## src/rtl/usb_pkg.sv

```systemverilog
// Shared USB controller definitions: OUT-transaction FSM states, default
// timeout/retry limits and the PID codes used by the packet sender/receiver.
package usb_pkg;

    typedef enum logic [1:0] {
        IDLE           = 2'd0,
        WAIT_SEND_OUT  = 2'd1,
        WAIT_SEND_DATA = 2'd2,
        WAIT_RESPONSE  = 2'd3
    } out_state_t;

    localparam int DEF_TIMEOUT_CYCLES = 255;
    localparam int DEF_MAX_RETRIES    = 8;

    localparam logic [3:0] PID_OUT   = 4'b0001;
    localparam logic [3:0] PID_IN    = 4'b1001;
    localparam logic [3:0] PID_SOF   = 4'b0101;
    localparam logic [3:0] PID_SETUP = 4'b1101;
    localparam logic [3:0] PID_DATA0 = 4'b0011;
    localparam logic [3:0] PID_DATA1 = 4'b1011;
    localparam logic [3:0] PID_ACK   = 4'b0010;
    localparam logic [3:0] PID_NAK   = 4'b1010;
    localparam logic [3:0] PID_STALL = 4'b1110;

endpackage

```

## src/rtl/trans_counter.sv

```systemverilog
// Up-counter with synchronous clear (dominant) and increment; async reset to 0.
module trans_counter #(
    parameter int W = 4
) (
    input  logic         clock,
    input  logic         reset,
    input  logic         clr,
    input  logic         inc,
    output logic [W-1:0] count
);

    logic [W-1:0] count_q;
    logic [W-1:0] count_d;

    always_comb begin
        count_d = count_q;
        if (clr) begin
            count_d = '0;
        end else if (inc) begin
            count_d = count_q + W'(1);
        end
    end

    always_ff @(posedge clock or posedge reset) begin
        if (reset) begin
            count_q <= '0;
        end else begin
            count_q <= count_d;
        end
    end

    assign count = count_q;

endmodule

```

## src/rtl/out_trans.sv

```systemverilog
// Host OUT transaction engine: OUT token + DATA0, then ACK/NAK/timeout handling
// with independent NAK and timeout retry limits. OUT_TRANS_STATS_EN adds `attempts`.
module out_trans
    import usb_pkg::*;
#(
    parameter int TIMEOUT_CYCLES = DEF_TIMEOUT_CYCLES,
    parameter int MAX_RETRIES    = DEF_MAX_RETRIES
) (
    input  logic        clock,
    input  logic        reset,
    input  logic        start,
    input  logic [63:0] data_in,
    output logic        sending,
    output logic        done,
    output logic        success,
    output logic        failure,
    input  logic        sent,
    output logic        send_OUT,
    output logic        send_DATA0,
    output logic [63:0] data_out,
    input  logic        rec_start,
    input  logic        rec_ACK,
`ifdef OUT_TRANS_STATS_EN
    input  logic        rec_NAK,
    output logic [3:0]  attempts
`else
    input  logic        rec_NAK
`endif
);

    localparam logic [7:0] TO_LIMIT   = TIMEOUT_CYCLES[7:0];
    localparam logic [3:0] RETRY_LAST = 4'(MAX_RETRIES - 1);

    out_state_t  state_q, state_d;
    logic [63:0] data_q, data_d;

    logic        clk_clr, clk_inc, nak_clr, nak_inc, to_clr, to_inc;
    logic [7:0]  clk_cnt;
    logic [3:0]  nak_cnt;
    logic [3:0]  to_cnt;

    trans_counter #(.W(8)) u_clk_cnt (
        .clock (clock), .reset (reset), .clr (clk_clr), .inc (clk_inc), .count (clk_cnt)
    );
    trans_counter #(.W(4)) u_nak_cnt (
        .clock (clock), .reset (reset), .clr (nak_clr), .inc (nak_inc), .count (nak_cnt)
    );
    trans_counter #(.W(4)) u_to_cnt (
        .clock (clock), .reset (reset), .clr (to_clr), .inc (to_inc), .count (to_cnt)
    );

    always_comb begin
        state_d    = state_q;
        data_d     = data_q;
        sending    = 1'b0;
        done       = 1'b0;
        success    = 1'b0;
        failure    = 1'b0;
        send_OUT   = 1'b0;
        send_DATA0 = 1'b0;
        clk_clr    = 1'b0;
        clk_inc    = 1'b0;
        nak_clr    = 1'b0;
        nak_inc    = 1'b0;
        to_clr     = 1'b0;
        to_inc     = 1'b0;

        case (state_q)
            IDLE: begin
                if (start) begin
                    data_d   = data_in;
                    clk_clr  = 1'b1;
                    nak_clr  = 1'b1;
                    to_clr   = 1'b1;
                    send_OUT = 1'b1;
                    state_d  = WAIT_SEND_OUT;
                end
            end
            WAIT_SEND_OUT: begin
                if (sent) begin
                    send_DATA0 = 1'b1;
                    state_d    = WAIT_SEND_DATA;
                end else begin
                    sending = 1'b1;
                end
            end
            WAIT_SEND_DATA: begin
                if (sent) begin
                    clk_clr = 1'b1;
                    state_d = WAIT_RESPONSE;
                end else begin
                    sending = 1'b1;
                end
            end
            WAIT_RESPONSE: begin
                if (rec_ACK) begin
                    done    = 1'b1;
                    success = 1'b1;
                    state_d = IDLE;
                end else if (rec_NAK) begin
                    if (nak_cnt == RETRY_LAST) begin
                        done    = 1'b1;
                        failure = 1'b1;
                        state_d = IDLE;
                    end else begin
                        nak_inc  = 1'b1;
                        send_OUT = 1'b1;
                        state_d  = WAIT_SEND_OUT;
                    end
                end else if (rec_start) begin
                    // An arriving packet suspends the response timeout.
                    clk_clr = 1'b1;
                end else if (clk_cnt == TO_LIMIT) begin
                    if (to_cnt == RETRY_LAST) begin
                        done    = 1'b1;
                        failure = 1'b1;
                        state_d = IDLE;
                    end else begin
                        to_inc   = 1'b1;
                        clk_clr  = 1'b1;
                        send_OUT = 1'b1;
                        state_d  = WAIT_SEND_OUT;
                    end
                end else begin
                    clk_inc = 1'b1;
                end
            end
            default: state_d = IDLE;
        endcase
    end

    always_ff @(posedge clock or posedge reset) begin
        if (reset) begin
            state_q <= IDLE;
            data_q  <= '0;
        end else begin
            state_q <= state_d;
            data_q  <= data_d;
        end
    end

    assign data_out = data_q;

`ifdef OUT_TRANS_STATS_EN
    assign attempts = nak_cnt + to_cnt;
`endif

endmodule
```

## config.mk

```make
export PLATFORM = ihp-sg13g2
export DESIGN_NAME = out_trans
export DESIGN_NICKNAME = d
export VERILOG_FILES = /design/src/rtl/usb_pkg.sv /design/src/rtl/trans_counter.sv /design/src/rtl/out_trans.sv
export SDC_FILE = /design/constraint.sdc
export NUM_CORES = 1
export LEC_CHECK = 0
export BUFFER_PORTS_ARGS = -buffer_cell sg13g2_buf_4
export CORE_MARGIN = 24
export CORE_UTILIZATION = 54
export DETAILED_ROUTE_END_ITERATION = 12
export PLACE_DENSITY = 0.9
export SLEW_MARGIN = 30
export SYNTH_ARGS = -nofsm -noshare
export SYNTH_HDL_FRONTEND = slang
export SYNTH_SLANG_ARGS = --single-unit
```

## constraint.sdc

```tcl
create_clock -name clock -period 4.2 [get_ports clock]
set_input_delay 0.84 -clock clock [delete_from_list [all_inputs] [get_ports clock]]
set_output_delay 0.84 -clock clock [all_outputs]
set_load 0.02 [all_outputs]
```

==> impl_results.md, run 1 <==
* Fmax at between 0.3 and 0.4 GHz
* Post-synthesis cell area at ~6300 sq um
* CTS tree: built
* CP arrival at between 1.5 and 2 ns
* Num rows at 27
* Yosys top cell by area: dfrbpq_1
* GRT Total Usage at 0.0951
* YS warnings at 1
* Clk sink count at 82
* Most common cell on crit path: buf_4
* WS Path Type: primary input to output port
* Worst-path clk slew at approximately 0.030 ns
* CP Launch Type: primary input
* CP Max Fanout at 8
* Layout Utilization at 0.808
* Layout Skew at 0.00482 ns
* Max VDD drop at about 2.5 mV
* CTS root buffer: buf_4
* Syn Inst Count at roughly 260
* I/O Buffers at 140
* RSZ-0062 raised after global routing: no
* Final Hold Vio Count at 0
* Worst Path Buf+Inv at 2
* Crit-path max cell delay at approximately 0.20 ns
* Hold Path Class: flip-flop to flip-flop
* Via count at approximately 2,800
* Floorplan core area at approximately 11,000 sq um
* Num CTS Buffers at 17
* Tcrit/Tclk final at 0.595
* Fraction of layout cells with a size suffix above 1 at 0.360
* FF-to-FF setup slack at 2.65 ns
* Wire per inst at around 38 um
* Synthesized net count at between 300 and 400
* GPL Wtd Cong at between 0.6 and 0.7
* Tapcells at 0
* Die X-Extent at approximately 160 um
* DRC viols at 0
* Cell Chain, Critical Path: buf_4 > nor4_2 > a21oi_1 > nor3_1 > nor2b_1 > buf_4
* Highest-count cells in the layout ignoring fill and taps: 141 x buf_4, 82 x dfrbpq_1, 66 x mux2_1
* Critical Path Sink: failure
* Post-DRT Antenna Nets at 0
* Slowest cell on crit path: nor4_2
* Post-synth top area share at 0.640
* Reg2reg start: state_q[1]$_DFFE_PP0P_
* Final Max Slew Viols at 0
* Postcts setup bufs at 0
* Most common cell after layout, fill and taps aside: buf_4
* Die Area at approximately 24,000 sq um
* Worst reg-to-reg path cell count at 6
* Critical path depth at 6
* HPWL Detailed at 12,500 um
* First-pass GRT wire length at ~25,000 um
* CP required at between 3 and 4 ns
* Post-synthesis cell type count at 28
* Drt via density at between 6 and 7
* Clock Latency Late Sink at ~0.33 ns
* Leak pwr at about 220 nW
* Status: finished, violations left
* Flops & latches, synth at 82
* Pin count of the biggest net entering global routing at 17
* Sum Neg Setup Slack at 0 ns
* Post-cts resize count at 0
* N_diodes at 0
* Failing checks: max-fanout violations
* Initial DRT Pass Iterations at 4
* I/O pin total at between 100 and 150
* Seq/Total Area, Yosys at 0.640
* Hold buffers post-CTS at 0
* Initial antenna violation count at 0
* Remaining Overflow, GRT at 0
* Initial core utilization at 0.572
* Die Height at 156 um
* Max Cap Violations at 0
* H-tree levels at 4
* Power Dens Cells at about 370 nW/um^2
* CP Capture Type: output port
* Area delta synth->final at 41.3%
* R2r endpoint: data_out[32]$_DFFE_PP0P_
* Worst Setup SP: rec_start
* Main synth FF type: dfrbpq_1
* Fin crit period at roughly 2.5 ns
* Worst-Margin Slew at 0.275 ns
* Syn_area_per_cell at 24.0 sq um
* Initial DRC Count at between 150 and 200
* Net count, final at roughly 510
* Crit-path leading delay family: simple AND/OR/NAND/NOR gates
* Pins over their fanout limit at 1
* Final setup fails at 0
* Max_slew headroom at 0.890
* Routed WL at about 17,000 um
* Number of global-route vias before repair at approximately 2,900
* Clock Tree Buf Depth at 2
* Synth area leaders: dfrbpq_1 64%, mux2_1 19%, nand2_1 1.5%, a21oi_1 1.4%, nor2_1 1.4%
-- area by class of cell --
cell class	count	area (sq um)
sequential	82	4020
timing repair buffer	163	2200
multi-input combinational	159	2120
fill	371	2100
clock buffer	17	392
clock inverter	14	76.2
inverter	12	65.3
-- tightest hold or removal path: cells and delay by family (launching register included) --
| kind | cells | cell delay [ns] |
|---|---|---|
| flip-flops | 1 | 0.19 |
| AO/OA/AOI/OAI | 1 | 0.03 |
| AND/OR/NAND/NOR | 1 | 0.04 |
-- Yosys cell counts, types with 4 or more instances --
| cell | instances |
|---|---|
| a21oi_1 | 10 |
| a22oi_1 | 5 |
| buf_1 | 7 |
| dfrbpq_1 | 82 |
| inv_1 | 12 |
| mux2_1 | 66 |
| nand2_1 | 13 |
| nand3_1 | 8 |
| nor2_1 | 12 |
| nor4_1 | 4 |
| o21ai_1 | 9 |
| xnor2_1 | 6 |
-- logic make-up after synthesis --
logic type | after synthesis | share of synthesized area
compound gates | 26 | 0.0404
xor+xnor | 8 | 0.0185
buf+inv | 21 | 0.0223
flops | 82 | 0.640
mux | 66 | 0.191
simple gates | 59 | 0.0879
-- how the worst min path moves through the flow --
stage                     slack [ns]                        endpoint                           start  depth (start not counted)
after floorplan                 0.25  u_nak_cnt.count[3]$_DFFE_PP0P_  u_nak_cnt.count[3]$_DFFE_PP0P_                          2
after detailed placement        0.28  u_nak_cnt.count[3]$_DFFE_PP0P_  u_nak_cnt.count[3]$_DFFE_PP0P_                          2
after CTS                       0.29  u_nak_cnt.count[3]$_DFFE_PP0P_  u_nak_cnt.count[3]$_DFFE_PP0P_                          2
final                           0.29  u_nak_cnt.count[3]$_DFFE_PP0P_  u_nak_cnt.count[3]$_DFFE_PP0P_                          2
after global placement          0.28   u_to_cnt.count[3]$_DFFE_PP0P_   u_to_cnt.count[3]$_DFFE_PP0P_                          1
after global routing            0.31  u_nak_cnt.count[3]$_DFFE_PP0P_  u_nak_cnt.count[3]$_DFFE_PP0P_                          2
-- routing by layer --
layer   up-vias  routed length, um  GRT usage
Metal1     1350                  -          -
Metal2     1354               9550      0.254
Metal3       67               7230      0.139
Metal4        2                294   0.000566
Metal5        -                 19          0
-- flip-flops by register name (all words and copies together) (netlist names) --
name and count:
data_out 64, u_clk_cnt.count 8, u_nak_cnt.count 4, u_to_cnt.count 4, state_q 2
-- report_power, final --
group	internal (mW)	switching (mW)
Combinational	0.570	0.503
Clock	0.297	0.217
Sequential	1.53	0.157
-- stage by stage --
step	total power [mW]	instance area, sq um	setup slack (ns)	hold slack, ns	std cells
final	3.27	8870	1.70	0.285	447
after global routing	3.39	8870	1.59	0.305	447
after CTS	3.28	8870	1.71	0.287	447
after detailed placement	2.73	8400	1.72	0.277	416
after global placement	2.69	8400	1.79	0.280	416
after floorplan	2.16	6280	1.73	0.250	262
(Power assumes the default switching activity.)
==> run 2, diff against run 1 <==
- CORE_UTILIZATION: 54 -> 50
- PLACE_DENSITY: 0.9 -> 0.84
- clock period: 4.2 -> 2.55 ns (I/O delays scaled with it)
==> impl_results.md, run 2 (synthesized netlist as in run 1, its figures left out) <==
* Reg2reg start: state_q[1]$_DFFE_PP0P_
* Final setup fails at 0
* Finished Cell Area at between 8000 and 9000 sq um
* Via count at approximately 2,500
* Max VDD drop at approximately 6.0 mV
* Status: finished, violations left
* Drt via density at between 5 and 6
* Final worst slack at around 0.45 ns
* Worst hold slack at about 0.28 ns
* First-pass GRT wire length at roughly 21,000 um
* Dpl ws at just over 0.7 ns
* CTS tree: built
* Remaining Overflow, GRT at 0
* Initial DRT Pass Iterations at 4
* Initial core utilization at 0.530
* Post-DRT Antenna Nets at 0
* Sum Neg Setup Slack at 0 ns
* Die X-Extent at approximately 160 um
* Hold Path Class: flip-flop to flip-flop
* Number of global-route vias before repair at 2,725
* Num rows at 28
* I/O pin total at around 140
* Clock Tree Buf Depth at 2
* Fin crit period at roughly 2.1 ns
* Final Max Slew Viols at 0
* I/O Buffers at 140
* Power Dens Cells at 593 nW/um^2
* CP required at slightly above 2 ns
* Post-cts resize count at 0
* Tapcells at 0
* Max_slew headroom at 0.899
* Postcts setup bufs at 0
* Tcrit/Tclk final at 0.822
* Worst-path clk slew at ~0.030 ns
* HPWL Detailed at between 10,000 and 15,000 um
* Placed cell area at approximately 8400 sq um
* GRT Total Usage at 0.0771
* Floorplan core area at approximately 12,000 sq um
* Power, Total at about 5.3 mW
* Most common cell on crit path: nand3_1
* HP Start: u_nak_cnt.count[3]$_DFFE_PP0P_
* Slowest cell on crit path: nand4_1
* Max Cap Violations at 0
* CP Max Fanout at 6
* Most common cell after layout, fill and taps aside: buf_4
* RSZ-0062 raised after global routing: no
* H-tree levels at 4
* GPL Wtd Cong at 0.603
* Leak pwr at roughly 270 nW
* Worst Setup SP: u_clk_cnt.count[0]$_DFFE_PP0P_
* Routed WL at between 10,000 and 15,000 um
* Largest register FFs at 64
* Crit-path max cell delay at around 0.26 ns
* Layout Skew at between 0.002 and 0.003 ns
* CP Capture Type: output port
* Area delta synth->final at 41.3%
* Clock Latency Late Sink at between 0.3 and 0.4 ns
* Clk sink count at between 80 and 90
* Initial DRC Count at between 150 and 200
* Hold buffers post-CTS at 0
* DRC viols at 0
* Fmax at 0.477 GHz
* Die Height at 160 um
* Num CTS Buffers at 17
* Highest-count cells in the layout ignoring fill and taps: 141 x buf_4, 82 x dfrbpq_1, 66 x mux2_1
* Net count, final at a little over 500
* CTS root buffer: buf_4
* Failing checks: max-fanout violations
* CP arrival at 1.59 ns
* CP Launch Type: flip-flop
* Die Area at 25,600 sq um
* Final Hold Vio Count at 0
* Wire per inst at between 30 and 40 um
* Pin count of the biggest net entering global routing at 17
* N_diodes at 0
* Initial antenna violation count at 0
* Pins over their fanout limit at 1
* Cell Chain, Critical Path: nand4_1 > nor4_2 > nand3_1 > nand3_1 > buf_4
* Fraction of layout cells with a size suffix above 1 at 0.362
* Worst-Margin Slew at around 0.25 ns
* WS Path Type: flip-flop to output port
run 2: layout make-up:
class	count	area, sq um
sequential	82	4020
timing repair buffer	163	2200
clock buffer	17	392
inverter	12	65.3
multi-input combinational	159	2120
clock inverter	14	76.2
fill	463	2970
run 2: report_power, final:
| part | internal, mW | switching (mW) |
|---|---|---|
| combinational | 0.937 | 0.757 |
| clock | 0.489 | 0.336 |
| sequential | 2.52 | 0.226 |
run 2: metrics by stage:
stage / cells / util
floorplan: 262 / -
global placement: 416 / 0.710
detailed placement: 416 / 0.710
CTS: 447 / 0.749
global route: 447 / 0.749
finish: 447 / 0.749
run 2: worst paths after layout:
kind | to | slack [ns] | cells past startpoint
max | send_OUT | 0.45 | 5
min | u_nak_cnt.count[3]$_DFFE_PP0P_ | 0.28 | 2
max reg2reg | data_out[42]$_DFFE_PP0P_ | 1.02 | 6
min reg2reg | u_nak_cnt.count[3]$_DFFE_PP0P_ | 0.28 | 2
max in group asynchronous | data_out[59]$_DFFE_PP0P_ | 1.50 | 4
min in group asynchronous | data_out[31]$_DFFE_PP0P_ | 0.53 | 2
run 2: critical path, delay by kind of cell (launching register included):
| family | cells | cell delay, ns |
|---|---|---|
| buf+inv | 1 | 0.13 |
| flops | 1 | 0.23 |
| simple gates | 4 | 0.90 |
run 2: routing by layer:
layer	global-route usage	wire [um]
Metal4	0	45
Metal5	0	0
Metal2	0.192	7810
Metal3	0.123	6590
